Note: the PDK is modified. The flow below ran on IHP SG13G2 with a modified .lib file, in which the cells' delays, pin capacitances and power were randomly rescaled. The results are therefore not those of the original IHP SG13G2. The other PDK files (.lef, .gds, wire RC) are unchanged.

==> config.mk <==
export PLATFORM = ihp-sg13g2
export DESIGN_NAME = fifo_arb
export DESIGN_NICKNAME = d
export VERILOG_FILES = /design/src/rtl/fifo_arb_pkg.sv /design/src/rtl/fifo_arb_rr_arb3.sv /design/src/rtl/fifo_arb.sv
export SDC_FILE = /design/constraint.sdc
export NUM_CORES = 1
export LEC_CHECK = 0
export ABC_AREA = 1
export BUFFER_PORTS_ARGS = -buffer_cell sg13g2_buf_1
export CAP_MARGIN = 20
export CORE_AREA = 18 18 81 84
export CTS_CLUSTER_DIAMETER = 30
export CTS_CLUSTER_SIZE = 6
export DETAILED_ROUTE_END_ITERATION = 10
export DIE_AREA = 0 0 99 102
export GPL_TIMING_DRIVEN = 0
export LIB_FILES = /design/modified/sg13g2_stdcell_typ_1p20V_25C.lib
export PLACE_DENSITY = 0.74
export SLEW_MARGIN = 10
export SYNTH_ARGS = -nofsm -noshare
export SYNTH_HDL_FRONTEND = slang
export SYNTH_SLANG_ARGS = --single-unit
==> constraint.sdc <==
create_clock -name ck -period 2.44 [get_ports ck]
set_input_delay 0.122 -clock ck [delete_from_list [all_inputs] [get_ports ck]]
set_output_delay 0.122 -clock ck [all_outputs]
set_load 0.01 [all_outputs]
==> src/rtl/fifo_arb_pkg.sv <==
// Shared constants for the FIFO scheduler: sizes, FSM state codes and slot indices.
// The optional watermark logic in fifo_arb is enabled by defining FIFO_ARB_WMARK_EN.
package fifo_arb_pkg;

  localparam int DW       = 8;
  localparam int DEPTH    = 16;
  localparam int CW       = 5;
  localparam int AF_LEVEL = 12;

  localparam logic [0:0] ST_RUN   = 1'b0;
  localparam logic [0:0] ST_FLUSH = 1'b1;

  localparam logic [1:0] SLOT_W0 = 2'd0;
  localparam logic [1:0] SLOT_W1 = 2'd1;
  localparam logic [1:0] SLOT_RD = 2'd2;

  // Next slot in the W0 -> W1 -> RD -> W0 rotation; an illegal code maps back to W0.
  function automatic logic [1:0] slot_next(input logic [1:0] s);
    return (s >= SLOT_RD) ? SLOT_W0 : s + 2'd1;
  endfunction

endpackage

==> src/rtl/fifo_arb_rr_arb3.sv <==
// Combinational three-way round-robin picker: the search starts at the slot
// after rr_ptr and the first eligible slot wins.
module rr_arb3
  import fifo_arb_pkg::*;
(
  input  logic [2:0] elig,
  input  logic [1:0] rr_ptr,
  output logic [2:0] gnt,
  output logic [1:0] win,
  output logic       any
);

  logic [1:0] c0;
  logic [1:0] c1;
  logic [1:0] c2;

  assign c0 = slot_next(rr_ptr);
  assign c1 = slot_next(c0);
  assign c2 = slot_next(c1);

  always_comb begin
    gnt = 3'b000;
    win = rr_ptr;
    any = 1'b0;
    if (elig[c0]) begin
      gnt[c0] = 1'b1;
      win     = c0;
      any     = 1'b1;
    end else if (elig[c1]) begin
      gnt[c1] = 1'b1;
      win     = c1;
      any     = 1'b1;
    end else if (elig[c2]) begin
      gnt[c2] = 1'b1;
      win     = c2;
      any     = 1'b1;
    end
  end

endmodule

==> src/rtl/fifo_arb.sv <==
// Scheduler for the shared 16x8 FIFO slot: two writers, one reader, occupancy flags, flush.
// Define FIFO_ARB_WMARK_EN for the registered almost_full flag and starvation-escape write throttling.
module fifo_arb
  import fifo_arb_pkg::*;
#(
  parameter int DW       = fifo_arb_pkg::DW,
  parameter int DEPTH    = fifo_arb_pkg::DEPTH,
  parameter int CW       = fifo_arb_pkg::CW,
  parameter int AF_LEVEL = fifo_arb_pkg::AF_LEVEL
) (
  input  logic          ck,
  input  logic          rst,
  input  logic          req0,
  input  logic [DW-1:0] din0,
  output logic          gnt0,
  input  logic          req1,
  input  logic [DW-1:0] din1,
  output logic          gnt1,
  input  logic          rd_req,
  output logic          rd_ack,
  input  logic          flush,
  output logic          flush_busy,
  output logic [DW-1:0] fifo_din,
  output logic          fifo_wen_n,
  output logic          fifo_ren_n,
  output logic [CW-1:0] count,
  output logic          empty,
  output logic          full,
  output logic          almost_full,
  output logic          state_dbg
);

  // Handshake: a requester raises req (or rd_req) and holds it, with stable din,
  // until it sees gnt (or rd_ack) in the same cycle; the transfer happens on the
  // rising ck that ends that cycle. A grant never waits for an earlier edge.

  logic [0:0]    state_q, state_d;
  logic [CW-1:0] count_q, count_d;
  logic [1:0]    rr_ptr_q, rr_ptr_d;

  logic          is_full;
  logic          is_empty;
  logic          wr_ok0;
  logic          wr_ok1;
  logic [2:0]    elig;
  logic [2:0]    pick;
  logic [1:0]    win;
  logic          any;

  assign is_full  = (count_q == CW'(DEPTH));
  assign is_empty = (count_q == '0);

`ifdef FIFO_ARB_WMARK_EN
  logic       af_q, af_d;
  logic [2:0] starv0_q, starv0_d;
  logic [2:0] starv1_q, starv1_d;

  // A writer held off by the watermark becomes eligible again after 7 straight denials.
  assign wr_ok0 = !af_q || (starv0_q == 3'd7);
  assign wr_ok1 = !af_q || (starv1_q == 3'd7);
`else
  assign wr_ok0 = 1'b1;
  assign wr_ok1 = 1'b1;
`endif

  assign elig = {rd_req & ~is_empty,
                 req1 & ~is_full & wr_ok1,
                 req0 & ~is_full & wr_ok0};

  rr_arb3 u_rr_arb3 (
    .elig   (elig),
    .rr_ptr (rr_ptr_q),
    .gnt    (pick),
    .win    (win),
    .any    (any)
  );

  always_comb begin
    state_d    = state_q;
    count_d    = count_q;
    rr_ptr_d   = rr_ptr_q;
    gnt0       = 1'b0;
    gnt1       = 1'b0;
    rd_ack     = 1'b0;
    fifo_wen_n = 1'b1;
    fifo_ren_n = 1'b1;
    fifo_din   = '0;
    // Strobes stay idle throughout reset so the FIFO never sees a stray operation.
    if (!rst) begin
      case (state_q)
        ST_FLUSH: begin
          if (!is_empty) begin
            fifo_ren_n = 1'b0;
            count_d    = count_q - CW'(1);
          end else begin
            state_d = ST_RUN;
          end
        end
        default: begin
          if (flush) begin
            state_d = ST_FLUSH;
          end else if (any) begin
            rr_ptr_d = win;
            if (pick[SLOT_W0]) begin
              gnt0       = 1'b1;
              fifo_wen_n = 1'b0;
              fifo_din   = din0;
              count_d    = count_q + CW'(1);
            end else if (pick[SLOT_W1]) begin
              gnt1       = 1'b1;
              fifo_wen_n = 1'b0;
              fifo_din   = din1;
              count_d    = count_q + CW'(1);
            end else begin
              rd_ack     = 1'b1;
              fifo_ren_n = 1'b0;
              count_d    = count_q - CW'(1);
            end
          end
        end
      endcase
    end
  end

  always_ff @(posedge ck or posedge rst) begin
    if (rst) begin
      state_q  <= ST_RUN;
      count_q  <= '0;
      rr_ptr_q <= SLOT_RD;
    end else begin
      state_q  <= state_d;
      count_q  <= count_d;
      rr_ptr_q <= rr_ptr_d;
    end
  end

`ifdef FIFO_ARB_WMARK_EN
  always_comb begin
    af_d     = af_q;
    starv0_d = 3'd0;
    starv1_d = 3'd0;
    if (count_d >= CW'(AF_LEVEL)) begin
      af_d = 1'b1;
    end else if (count_d <= CW'(AF_LEVEL - 4)) begin
      af_d = 1'b0;
    end
    if (state_q == ST_RUN && req0 && !gnt0) begin
      starv0_d = (starv0_q == 3'd7) ? 3'd7 : starv0_q + 3'd1;
    end
    if (state_q == ST_RUN && req1 && !gnt1) begin
      starv1_d = (starv1_q == 3'd7) ? 3'd7 : starv1_q + 3'd1;
    end
  end

  always_ff @(posedge ck or posedge rst) begin
    if (rst) begin
      af_q     <= 1'b0;
      starv0_q <= 3'd0;
      starv1_q <= 3'd0;
    end else begin
      af_q     <= af_d;
      starv0_q <= starv0_d;
      starv1_q <= starv1_d;
    end
  end

  assign almost_full = af_q;
`else
  assign almost_full = 1'b0;
`endif

  assign count      = count_q;
  assign empty      = is_empty;
  assign full       = is_full;
  assign flush_busy = (state_q == ST_FLUSH);
  assign state_dbg  = state_q[0];

endmodule

==> ihp-sg13g2_excerpts/config.mk <==
# Excerpt of ihp-sg13g2/config.mk
# The design's config.mk overrides what is set with ?=.
export DONT_USE_CELLS += \
sg13g2_lgcp_1 \
sg13g2_sighold \
sg13g2_slgcp_1 \
sg13g2_dfrbp_2
export MIN_ROUTING_LAYER    ?= Metal2
export MAX_ROUTING_LAYER    ?= Metal5
==> ihp-sg13g2_excerpts/tech.lef <==
# Excerpt of ihp-sg13g2/lef/sg13g2_tech.lef
LAYER Metal1
  TYPE ROUTING ;
  DIRECTION HORIZONTAL ;
  PITCH 0.42 ;
  WIDTH 0.16 ;
END Metal1
LAYER Metal2
  TYPE ROUTING ;
  DIRECTION VERTICAL ;
  PITCH 0.48 ;
  WIDTH 0.20 ;
END Metal2
LAYER Metal3
  TYPE ROUTING ;
  DIRECTION HORIZONTAL ;
  PITCH 0.42 ;
  WIDTH 0.20 ;
END Metal3
LAYER Metal4
  TYPE ROUTING ;
  DIRECTION VERTICAL ;
  PITCH 0.48 ;
  WIDTH 0.20 ;
END Metal4
LAYER Metal5
  TYPE ROUTING ;
  DIRECTION HORIZONTAL ;
  PITCH 0.42 ;
  WIDTH 0.20 ;
END Metal5
# Excerpt of ihp-sg13g2/lef/sg13g2_stdcell.lef
SITE CoreSite
  CLASS CORE ;
  SIZE 0.48 BY 3.78 ;
END CoreSite
==> ihp-sg13g2_excerpts/setRC.tcl <==
# Excerpt of ihp-sg13g2/setRC.tcl
# Resistance in kohm and capacitance in pF, per um of wire. Final timing uses extracted values instead.
set_layer_rc -layer Metal2 -resistance 2.53519E-03 -capacitance 1.69121E-04
set_layer_rc -layer Metal3 -resistance 1.54329E-03 -capacitance 1.82832E-04
set_layer_rc -layer Metal4 -resistance 6.31424E-04 -capacitance 1.66454E-04
set_layer_rc -layer Metal5 -resistance 6.84051E-04 -capacitance 8.57431E-05
set_wire_rc -signal -resistance 2.07259E-03 -capacitance 1.73072E-04
set_wire_rc -clock -resistance 2.48603E-03 -capacitance 1.44812E-04
==> ihp-sg13g2_excerpts/modified/cells.lib <==
/* modified .lib (not the original values) */
/* An excerpt, not the whole library; the values are the modified ones that the flow read. Cells:
   for some kinds of gate, the type with the most total area after synthesis of the first run. Some
   cells of the worst setup path after synthesis of the first run are included. Some of that path's
   arcs have their delay table, with only the index points near the path's slews and loads. Of an
   arc's conditions, only those that set its delay on the path are kept. Further tables are
   examples, with their first few index points only. Other cells, attributes and tables are omitted.
   */
/* /design/modified/sg13g2_stdcell_typ_1p20V_25C.lib (modified) */
library (sg13g2_stdcell_typ_1p20V_25C) {
  delay_model : table_lookup;
  capacitive_load_unit (1,pf);
  leakage_power_unit : "1pW";
  time_unit : "1ns";
  voltage_unit : "1V";
  input_threshold_pct_fall : 50;
  input_threshold_pct_rise : 50;
  nom_voltage : 1.2;
  output_threshold_pct_fall : 50;
  output_threshold_pct_rise : 50;
  slew_lower_threshold_pct_fall : 20;
  slew_lower_threshold_pct_rise : 20;
  slew_upper_threshold_pct_fall : 80;
  slew_upper_threshold_pct_rise : 80;
  power_lut_template (POWER_7x7ds1) {
    variable_1 : input_transition_time;
    variable_2 : total_output_net_capacitance;
  }
  lu_table_template (TIMING_DELAY_7x7ds1) {
    variable_1 : input_net_transition;
    variable_2 : total_output_net_capacitance;
  }
  power_lut_template (passive_POWER_7x1ds1) {
    variable_1 : input_transition_time;
  }
  cell (sg13g2_a21o_1) {
    area : 12.7008;
    cell_leakage_power : 107.641;
    pin (X) {
      direction : "output";
      function : "((A1*A2)+B1)";
      timing () {
        related_pin : "A1";
        timing_sense : positive_unate;
        timing_type : combinational;
        cell_rise (TIMING_DELAY_7x7ds1) {
          index_1 ("0.0186, 0.0966");
          index_2 ("0.001, 0.0234");
          values ( \
            "0.125191, 0.234763", \
            "0.180797, 0.290561" \
          );
        }
      }
    }
    pin (A1) {
      direction : "input";
      capacitance : 0.00230994;
      rise_capacitance : 0.00230348;
      fall_capacitance : 0.00231641;
    }
    pin (A2) {
      direction : "input";
      capacitance : 0.00238624;
      rise_capacitance : 0.00242368;
      fall_capacitance : 0.00234879;
    }
    pin (B1) {
      direction : "input";
      capacitance : 0.00223689;
      rise_capacitance : 0.00229157;
      fall_capacitance : 0.00218221;
    }
  }
  cell (sg13g2_and2_1) {
    area : 9.072;
    cell_leakage_power : 82.566;
    pin (X) {
      direction : "output";
      function : "(A*B)";
      timing () {
        related_pin : "A";
        timing_sense : positive_unate;
        timing_type : combinational;
        cell_rise (TIMING_DELAY_7x7ds1) {
          index_1 ("0.0186, 0.0966");
          index_2 ("0.001, 0.0234, 0.039");
          values ( \
            "0.0755791, 0.153993, 0.203815", \
            "0.112275, 0.191799, 0.241534" \
          );
        }
      }
    }
    pin (A) {
      direction : "input";
      capacitance : 0.00236458;
      rise_capacitance : 0.00236626;
      fall_capacitance : 0.00236289;
    }
    pin (B) {
      direction : "input";
      capacitance : 0.00235859;
      rise_capacitance : 0.00240823;
      fall_capacitance : 0.00230895;
    }
  }
  cell (sg13g2_buf_1) {
    area : 7.2576;
    cell_leakage_power : 86.0473;
    pin (X) {
      direction : "output";
      function : "A";
      timing () {
        related_pin : "A";
        timing_sense : positive_unate;
        timing_type : combinational;
        cell_rise (TIMING_DELAY_7x7ds1) {
          index_1 ("0.0186, 0.0966");
          index_2 ("0.001, 0.0234, 0.039");
          values ( \
            "0.0656052, 0.152216, 0.209736", \
            "0.109526, 0.196981, 0.254595" \
          );
        }
      }
    }
    pin (A) {
      direction : "input";
      capacitance : 0.00199178;
      rise_capacitance : 0.0020176;
      fall_capacitance : 0.00196596;
    }
  }
  cell (sg13g2_dfrbpq_1) {
    area : 48.9888;
    cell_leakage_power : 347.151;
    pin (Q) {
      direction : "output";
      function : "IQ";
      timing () {
        related_pin : "CLK";
        timing_sense : non_unate;
        timing_type : rising_edge;
        cell_fall (TIMING_DELAY_7x7ds1) {
          index_1 ("0.0186, 0.0966");
          index_2 ("0.001, 0.0234, 0.039");
          values ( \
            "0.178971, 0.242577, 0.282728", \
            "0.222597, 0.286349, 0.326659" \
          );
        }
      }
    }
    pin (CLK) {
      direction : "input";
      capacitance : 0.00224344;
      rise_capacitance : 0.00240517;
      fall_capacitance : 0.00205475;
      internal_power () {
        rise_power (passive_POWER_7x1ds1) {
          index_1 ("0.0186, 0.0966, 0.174");
          values ( \
            "0.0108259, 0.0104473, 0.0104732" \
          );
        }
      }
    }
    pin (D) {
      direction : "input";
      capacitance : 0.00114989;
      rise_capacitance : 0.00114172;
      fall_capacitance : 0.00115807;
    }
    pin (RESET_B) {
      direction : "input";
      capacitance : 0.00412019;
      rise_capacitance : 0.00412824;
      fall_capacitance : 0.00411349;
    }
    ff (IQ,IQN) {
      clear : "RESET_B'";
      clocked_on : "CLK";
      next_state : "D";
    }
  }
  cell (sg13g2_inv_1) {
    area : 5.4432;
    cell_leakage_power : 40.322;
    pin (Y) {
      direction : "output";
      function : "!(A)";
    }
    pin (A) {
      direction : "input";
      capacitance : 0.00197854;
      rise_capacitance : 0.00201425;
      fall_capacitance : 0.00194284;
    }
  }
  cell (sg13g2_inv_2) {
    area : 7.2576;
    pin (Y) {
      direction : "output";
      function : "!(A)";
      timing () {
        related_pin : "A";
        timing_sense : negative_unate;
        timing_type : combinational;
        cell_fall (TIMING_DELAY_7x7ds1) {
          index_1 ("0.0186, 0.0966");
          index_2 ("0.001, 0.0468");
          values ( \
            "0.0200712, 0.0831336", \
            "0.039693, 0.136009" \
          );
        }
      }
    }
    pin (A) {
      direction : "input";
      capacitance : 0.00391567;
      rise_capacitance : 0.00398572;
      fall_capacitance : 0.00384561;
    }
  }
  cell (sg13g2_nand2_1) {
    area : 7.2576;
    cell_leakage_power : 64.184;
    pin (Y) {
      direction : "output";
      function : "!(A*B)";
      internal_power () {
        related_pin : "B";
        rise_power (POWER_7x7ds1) {
          index_1 ("0.0186, 0.0966, 0.174");
          index_2 ("0.001, 0.0234, 0.039");
          values ( \
            "0.00195651, 0.00210449, 0.00207974", \
            "0.0018035, 0.00196796, 0.00197317", \
            "0.00192019, 0.0019061, 0.00194332" \
          );
        }
      }
    }
    pin (A) {
      direction : "input";
      capacitance : 0.00210673;
      rise_capacitance : 0.00213718;
      fall_capacitance : 0.00207628;
    }
    pin (B) {
      direction : "input";
      capacitance : 0.00217403;
      rise_capacitance : 0.0022601;
      fall_capacitance : 0.00208795;
    }
  }
  cell (sg13g2_nand2_2) {
    area : 10.8864;
    pin (Y) {
      direction : "output";
      function : "!(A*B)";
      timing () {
        related_pin : "A";
        timing_sense : negative_unate;
        timing_type : combinational;
        cell_fall (TIMING_DELAY_7x7ds1) {
          index_1 ("0.0186, 0.0966");
          index_2 ("0.001, 0.0468, 0.078");
          values ( \
            "0.0344212, 0.159324, 0.241781", \
            "0.0603436, 0.210657, 0.294117" \
          );
        }
      }
    }
    pin (A) {
      direction : "input";
      capacitance : 0.00408188;
      rise_capacitance : 0.00414948;
      fall_capacitance : 0.00401429;
    }
    pin (B) {
      direction : "input";
      capacitance : 0.00417058;
      rise_capacitance : 0.00434519;
      fall_capacitance : 0.00399598;
    }
  }
  cell (sg13g2_nor2_1) {
    area : 7.2576;
    cell_leakage_power : 66.3388;
    pin (Y) {
      direction : "output";
      function : "!(A+B)";
    }
    pin (A) {
      direction : "input";
      capacitance : 0.00209807;
      rise_capacitance : 0.0020784;
      fall_capacitance : 0.00211773;
    }
    pin (B) {
      direction : "input";
      capacitance : 0.00201415;
      rise_capacitance : 0.00206501;
      fall_capacitance : 0.00196328;
    }
  }
  cell (sg13g2_nor2_2) {
    area : 10.8864;
    pin (Y) {
      direction : "output";
      function : "!(A+B)";
      timing () {
        related_pin : "A";
        timing_sense : negative_unate;
        timing_type : combinational;
        cell_rise (TIMING_DELAY_7x7ds1) {
          index_1 ("0.0186, 0.0966");
          index_2 ("0.001, 0.0234");
          values ( \
            "0.0594858, 0.160367", \
            "0.0947194, 0.206716" \
          );
        }
      }
    }
    pin (A) {
      direction : "input";
      capacitance : 0.00400429;
      rise_capacitance : 0.00397274;
      fall_capacitance : 0.00403584;
    }
    pin (B) {
      direction : "input";
      capacitance : 0.00386698;
      rise_capacitance : 0.00396827;
      fall_capacitance : 0.00376568;
    }
  }
  cell (sg13g2_o21ai_1) {
    area : 9.072;
    cell_leakage_power : 60.7872;
    pin (Y) {
      direction : "output";
      function : "!((A1+A2)*B1)";
      timing () {
        related_pin : "A2";
        timing_sense : negative_unate;
        timing_type : combinational;
        cell_fall (TIMING_DELAY_7x7ds1) {
          index_1 ("0.0186, 0.0966");
          index_2 ("0.001, 0.0234");
          values ( \
            "0.0365698, 0.124316", \
            "0.058186, 0.156929" \
          );
        }
      }
      internal_power () {
        related_pin : "B1";
        rise_power (POWER_7x7ds1) {
          index_1 ("0.0186, 0.0966");
          index_2 ("0.001, 0.0234, 0.039");
          values ( \
            "0.00191602, 0.00249704, 0.00248842", \
            "0.0017425, 0.00223001, 0.0022741" \
          );
        }
      }
    }
    pin (A1) {
      direction : "input";
      capacitance : 0.00259609;
      rise_capacitance : 0.00266742;
      fall_capacitance : 0.00252477;
    }
    pin (A2) {
      direction : "input";
      capacitance : 0.00257226;
      rise_capacitance : 0.00271621;
      fall_capacitance : 0.00242832;
    }
    pin (B1) {
      direction : "input";
      capacitance : 0.00247142;
      rise_capacitance : 0.00254071;
      fall_capacitance : 0.00240212;
    }
  }
  cell (sg13g2_tielo) {
    area : 7.2576;
    cell_leakage_power : 27.1886;
    pin (L_LO) {
      direction : "output";
      function : "0";
    }
  }
  cell (sg13g2_xnor2_1) {
    area : 14.5152;
    cell_leakage_power : 107.122;
    pin (Y) {
      direction : "output";
      function : "!(A^B)";
      timing () {
        related_pin : "B";
        timing_sense : positive_unate;
        timing_type : combinational;
        when : "A";
        cell_fall (TIMING_DELAY_7x7ds1) {
          index_1 ("0.0186, 0.0966");
          index_2 ("0.001, 0.0234, 0.039");
          values ( \
            "0.0719399, 0.16319, 0.226812", \
            "0.103958, 0.197621, 0.261463" \
          );
        }
      }
    }
    pin (A) {
      direction : "input";
      capacitance : 0.00427256;
      rise_capacitance : 0.00429778;
      fall_capacitance : 0.00424734;
    }
    pin (B) {
      direction : "input";
      capacitance : 0.00386712;
      rise_capacitance : 0.0038833;
      fall_capacitance : 0.00385093;
    }
  }
}
(results with the modified .lib)
# Cells and area after synthesis of the first run, for the excerpt's cell types
# synth_cell_usage
cell_type,count,total_area_um2
dfrbpq_1,8,391.9
nand2_1,32,232.2
o21ai_1,20,181.4
inv_1,27,147.0
nand2_2,7,76.2
xnor2_1,4,58.1
nor2_1,5,36.3
inv_2,3,21.8
buf_1,2,14.5
a21o_1,1,12.7
nor2_2,1,10.9
and2_1,1,9.1
tielo,1,7.3
types not in the excerpt (8),17,170.6
all cells,129,1369.9

# Cell delays on the worst setup path before layout of the first run
# Ideal clock, no wire load.
# synth_path_start
path_kind,register to register
launch_clock_arrival_ns,0.0000
# synth_arcs
cell_type,pins,edges,in_slew_ns,load_cap_pF,arc_delay_ns,t_out_ns
dfrbpq_1,CLK->Q,rise->fall,0.0000,0.0204,0.2235,0.2235
nor2_2,A->Y,fall->rise,0.0812,0.0062,0.1135,0.3370
nand4_1,A->Y,rise->fall,0.0806,0.0102,0.1912,0.5282
nand2_1,A->Y,fall->rise,0.1895,0.0040,0.0875,0.6157
inv_2,A->Y,rise->fall,0.0713,0.0085,0.0474,0.6631
nand2_2,A->Y,fall->rise,0.0327,0.0085,0.0438,0.7069
nand2_2,A->Y,rise->fall,0.0478,0.0063,0.0598,0.7667
nor2b_2,A->Y,fall->rise,0.0455,0.0068,0.0841,0.8508
nand2_1,B->Y,rise->fall,0.0766,0.0040,0.0832,0.9341
nand2_2,A->Y,fall->rise,0.0539,0.0069,0.0480,0.9821
o21ai_1,A2->Y,rise->fall,0.0407,0.0165,0.1056,1.0876
o21ai_1,A2->Y,fall->rise,0.1065,0.0023,0.0930,1.1806
nand3_1,B->Y,rise->fall,0.0675,0.0038,0.1085,1.2891
xnor2_1,B->Y,fall->fall,0.0763,0.0012,0.0963,1.3854
# synth_capture
t_arrival_ns,1.3854
t_required_ns,2.2970
path_slack_ns,0.9117

(results with the modified .lib)
==> flow_metrics.tcl, run 1 <==
set metrics [dict create \
    tightest_slew_ps 273.1 \
    setup.worst_path.class "reg2out" \
    tns_ps 0 \
    cts_buffers 3 \
    grt_pass1_vias 908 \
    post-dp-hpwl_um 2762 \
    ys_seq_elements 8 \
    rsz0062_at_grt "no" \
    fin_util 0.4357 \
    ir_drop_v 0.002440 \
    postSynthAreaPerCell_um2 10.62 \
    swShare 0.3448 \
    htreeDepth 1 \
    arrival_ps 2020 \
    yosys_warnings 1 \
    worstHoldPathType "in2async" \
    cp.required_ps 2320 \
    place.gp.congestion 0.5927 \
    rows 17 \
    setup_viol 0 \
    cp-end-kind "output port" \
    sequentialPowerShare 0.458 \
    io_pins 45 \
    fanout_violations 0 \
    powerDensity_mw_per_mm2 363.8 \
    slew_viol_final 0 \
    clkTransAtPathRegs_ps 60 \
    first_pass_iters 4 \
    clock.fmax_ghz 0.4667 \
    fin_crit_ps 2143 \
    synthesis.area_mm2 0.001370 \
    critPathLaunchType "flip-flop" \
    p_sw_mw 0.2191 \
    synth_top_area_frac 0.2861 \
    post-route-period-util 0.8781 \
    grt_max_degree 9 \
    fin_worst_skew_ps 3.984 \
    ys_seq_area_frac 0.2861 \
    drc 0 \
    synth.distinct_cells 21 \
    portBuffers 43 \
    drive_above_1_share 0.1056 \
    slew_headroom 0.8911 \
    area_delta_synth_final_pct 27.55 \
    worst-path-max-fanout 8 \
    grt_pass1_wl_um 5169 \
    max_cap_violations 0 \
    dr.first_iter.drc_count 53 \
    n_antenna_cell 0 \
    leakage_nw 72.44 \
    tap_cells 0 \
    core_mm2 0.004010 \
    wl_metal3_um 1724 \
    antenna_left 0 \
    track_usage 0.04599 \
    cts_sinks 8 \
    syn_inst 129 \
    fp.dieW_um 99 \
    die_h_um 102 \
    comb_power_share 0.468 \
    synth_top_area_cell "dfrbpq_1" \
    synth_nets 151 \
    mostFrequentLayoutCells "buf_1, nand2_1, inv_1" \
    vias 861 \
    hold_violations 0 \
    synth_area_leaders "dfrbpq_1, nand2_1, o21ai_1" \
    die-area_mm2 0.01010 \
    wl_per_cell_um 18.10 \
    final_common_cell "buf_1" \
    overflow 0 \
    outcome "finished, final reports clean" \
    clock-root-buffer "buf_2" \
    wl_metal4_um 45 \
    clock_latency_ps 200 \
    clockBufferDepth 2 \
    p_int_mw 0.4164 \
    num-nets-final 204 \
    viasPerCell 4.783 \
    totalWireLength_um 3258 \
    holdBufCountCts 0 \
    cts_tree "done" \
    clkPwrFrac 0.074 \
    antenna_found_initial 0 \
    floorplan.initialDensity 0.3416 \
    metal2Wirelength_um 1489 \
]
logic make-up after synthesis:
logic type / after synthesis / synth area share
simple gates: 59 / 0.3576
buf+inv: 35 / 0.1563
compound gates: 21 / 0.1417
flops: 8 / 0.2861
xor+xnor: 5 / 0.05298
other cells: 1 / 0.005298
Yosys cell counts:
library cell / n
buf_1: 2
o21ai_1: 20
buf_2: 1
nand2_1: 32
tielo: 1
a21o_1: 1
nand3_1: 8
nand2_2: 7
and2_1: 1
nor2b_2: 1
inv_1: 27
nor2_1: 5
xor2_1: 1
inv_2: 3
inv_4: 2
nor2_2: 1
nand2b_1: 1
dfrbpq_1: 8
xnor2_1: 4
nand4_1: 2
nor3_1: 1
per-stage QoR:
stage	cells	area (um2)	total power [mW]	hold slack, ps	worst slack, ps
final	180	1747	0.6356	237.5	297.4
after floorplan	129	1370	0.5010	321.3	911.7
after global placement	172	1682	0.5831	316.4	633.8
after global routing	180	1747	0.6979	235.1	12.48
after CTS	178	1731	0.6383	232.7	234.9
after detailed placement	175	1704	0.5873	323.3	480.4
layer usage:
metal   vias up  share of wire  track usage
Metal1      497              -            -
Metal2      359           0.46       0.1001
Metal3        5           0.53      0.08473
Metal4        0          0.014            0
Metal5        -              0            0
final timing paths:
| check | start | end | slack (ps) | cells past startpoint |
|---|---|---|---|---|
| worst max-delay path | count[0]$_DFFE_PP0P_ | fifo_din[2] | 300 | 15 |
| worst min-delay path | rst | count[3]$_DFFE_PP0P_ | 240 | 2 |
| worst max register to register | count[0]$_DFFE_PP0P_ | count[4]$_DFFE_PP0P_ | 610 | 12 |
| worst min register to register | count[2]$_DFFE_PP0P_ | count[2]$_DFFE_PP0P_ | 340 | 1 |
| max in group asynchronous | rst | count[2]$_DFFE_PP0P_ | 1860 | 3 |
| min in group ck | flush | flush_busy$_DFFE_PP0N_ | 240 | 5 |
registers in the layout (all words and copies together), names as in the netlist:
signal and flops:
count 5, rr_ptr_q 2, flush_busy 1
critical path: stages, from the launching register on:
cell	delay, ps
dfrbpq_1	250
nor2_2	130
nand4_1	250
nand2_1	90
inv_1	60
nand2_1	60
nor2b_2	190
nand2_1	90
nand2_2	60
nand2_1	60
inv_1	60
buf_2	110
buf_2	140
nand2_1	70
o21ai_1	50
buf_1	160
what timing repair did:
item,in CTS,in global routing
resized for setup,0,1
endpoints found under the setup margin,0,8
setup buffers,0,2
hold endpoints to repair,0,0
power groups by stage:
| stage | combinational, mW | clock [mW] | sequential (mW) |
|---|---|---|---|
| 3_3_place_gp | 0.291 | 0 | 0.293 |
| 3_5_place_dp | 0.294 | 0 | 0.294 |
| 2_1_floorplan | 0.205 | 0 | 0.296 |
| 6_report | 0.297 | 0.0471 | 0.291 |
| 4_1_cts | 0.297 | 0.0496 | 0.291 |
| 5_1_grt | 0.345 | 0.0551 | 0.298 |
cell type report:
cell class | instances | area (um2)
fill | 285 | 2263
timing repair buffer | 48 | 350.2
multi-input combinational | 85 | 756.6
clock buffer | 3 | 27.22
sequential | 8 | 391.9
buffer | 3 | 23.59
tie | 1 | 7.258
inverter | 32 | 190.5
Note: power is estimated with default switching activity, not from simulation.
==> run 2: changes to the inputs <==
REMOVE_ABC_BUFFERS = 1   (was unset)
SKIP_CTS_REPAIR_TIMING = 1   (was unset)
(results with the modified .lib)
==> run 2 against run 1 <==
Net effect:
- critical path depth is the same
- clock power decreased by 0.8%
- power is 1.4% lower
- clock-buffer cell count unchanged
- critical path type unchanged
- first-iteration DRC count is 51% lower
==> flow_metrics.tcl, run 2 (synthesized netlist as in run 1, its figures left out) <==
set metrics [dict create \
    sequentialPowerShare 0.463 \
    mostFrequentLayoutCells "buf_1, nand2_1, inv_1" \
    rows 17 \
    rsz0062_at_grt "no" \
    tightest_slew_ps 284.8 \
    num-nets-final 199 \
    wl_per_cell_um 18.14 \
    fin_worst_skew_ps 7.564 \
    powerDensity_mw_per_mm2 366.5 \
    largest_reg_flops 5 \
    hold_violations 0 \
    io_pins 45 \
    viasPerCell 4.703 \
    instances_no_fill 175 \
    dp.cells 172 \
    n_antenna_cell 0 \
    portBuffers 43 \
    antenna_left 0 \
    comb_power_share 0.463 \
    die_h_um 102 \
    clock.fmax_ghz 0.4796 \
    clockBufferDepth 2 \
    outcome "finished, final reports clean" \
    cp-end-kind "output port" \
    grt_max_degree 9 \
    antenna_found_initial 0 \
    clkTransAtPathRegs_ps 60 \
    overflow 0 \
    grt_pass1_vias 896 \
    totalWireLength_um 3175 \
    worst-path-max-fanout 8 \
    floorplan.initialDensity 0.3416 \
    dr.first_iter.drc_count 26 \
    cp.required_ps 2320 \
    clock-root-buffer "buf_2" \
    leakage_nw 73.80 \
    fill_cells 284 \
    grt_pass1_wl_um 5198 \
    fin_crit_ps 2085 \
    worstHoldPathType "in2reg" \
    clock_latency_ps 200 \
    die-area_mm2 0.01010 \
    final_common_cell "buf_1" \
    timing.rr.start "count[0]$_DFFE_PP0P_" \
    htreeDepth 1 \
    fp.dieW_um 99 \
    ir_drop_v 0.003611 \
    slew_viol_final 0 \
    place.gp.congestion 0.5886 \
    drive_above_1_share 0.1029 \
    reg2reg_depth 11 \
    track_usage 0.04599 \
    cts_sinks 8 \
    p_sw_mw 0.2131 \
    area_delta_synth_final_pct 24.77 \
    fanout_violations 0 \
    min_path_cells 5 \
    slew_headroom 0.8864 \
    setup.worst_path.class "reg2out" \
    clkPwrFrac 0.074 \
    post-dp-hpwl_um 2762 \
    startpoint "count[0]$_DFFE_PP0P_" \
    tap_cells 0 \
    tns_ps 0 \
    arrival_ps 1960 \
    swShare 0.3402 \
    core_mm2 0.004010 \
    post-route-period-util 0.8545 \
    hp-start "flush" \
    cts_tree "done" \
    vias 823 \
    p_int_mw 0.4133 \
    setup_viol 0 \
    cts_buffers 3 \
    first_pass_iters 4 \
    drc 0 \
    max_cap_violations 0 \
    critPathLaunchType "flip-flop" \
]
==> run 2: cell types whose count changed in the layout (fill, tap and decap cells not counted), sizes merged <==
cell and delta:
buf -5
==> run 2: worst paths after layout <==
| path | slack, ps | endpoint |
|---|---|---|
| min in group asynchronous | 240 | count[3]$_DFFE_PP0P_ |
| max in group asynchronous | 1880 | count[2]$_DFFE_PP0P_ |
| max reg2reg | 640 | count[4]$_DFFE_PP0P_ |
| max | 360 | fifo_din[2] |
| min | 220 | flush_busy$_DFFE_PP0N_ |
| min reg2reg | 340 | count[4]$_DFFE_PP0P_ |
==> run 2: final cells by class <==
| type | count | area (um2) | share of cell area |
|---|---|---|---|
| Sequential cell | 8 | 391.9 | 0.2293 |
| Clock buffer | 3 | 27.22 | 0.01592 |
| Multi-Input combinational cell | 85 | 756.6 | 0.4427 |
| Tie cell | 1 | 7.258 | 0.004246 |
| Inverter | 32 | 190.5 | 0.1115 |
| Timing Repair Buffer | 46 | 335.7 | 0.1964 |
==> run 2: power by group through the flow <==
stage | logic [mW] | registers (mW) | clock network (mW)
final | 0.290 | 0.290 | 0.0467
after global placement | 0.288 | 0.293 | 0
after global routing | 0.335 | 0.297 | 0.0532
after CTS | 0.294 | 0.291 | 0.0473
after detailed placement | 0.291 | 0.294 | 0
after floorplan | 0.202 | 0.297 | 0
==> run 2: stage by stage <==
| step | util | worst slack, ps | power, mW | hold WS, ps | area (um2) |
|---|---|---|---|---|---|
| 6_report | 0.4262 | 355.0 | 0.6265 | 224.1 | 1709 |
| 5_1_grt | 0.4262 | 2.055 | 0.6854 | 240.8 | 1709 |
| 4_1_cts | 0.4258 | 256.5 | 0.6322 | 218.8 | 1707 |
| 3_5_place_dp | 0.4190 | 492.2 | 0.5843 | 320.5 | 1680 |
| 3_3_place_gp | 0.4136 | 642.4 | 0.5804 | 315.1 | 1658 |
| 2_1_floorplan | - | 908.0 | 0.4992 | 321.3 | 1346 |
==> run 2: worst max-delay path, cell delays in order, from the launching register on <==
cell      delay (ps)
dfrbpq_1         240
nor2_2           140
nand4_1          280
nand2_1          100
inv_2             60
nand2_2           50
nand2_2           70
nor2b_2          100
nand2_1           90
nand2_2           50
nand2_1           60
inv_1             90
buf_2            170
nand2_1           90
o21ai_1           40
buf_1            150
==> run 2: layer usage <==
layer / GRT usage / wire length [um] / vias up
Metal1: - / - / 486
Metal2: 0.09826 / 1549 / 335
Metal3: 0.08621 / 1611 / 2
Metal4: 0 / 15 / 0
Metal5: 0 / 0 / -
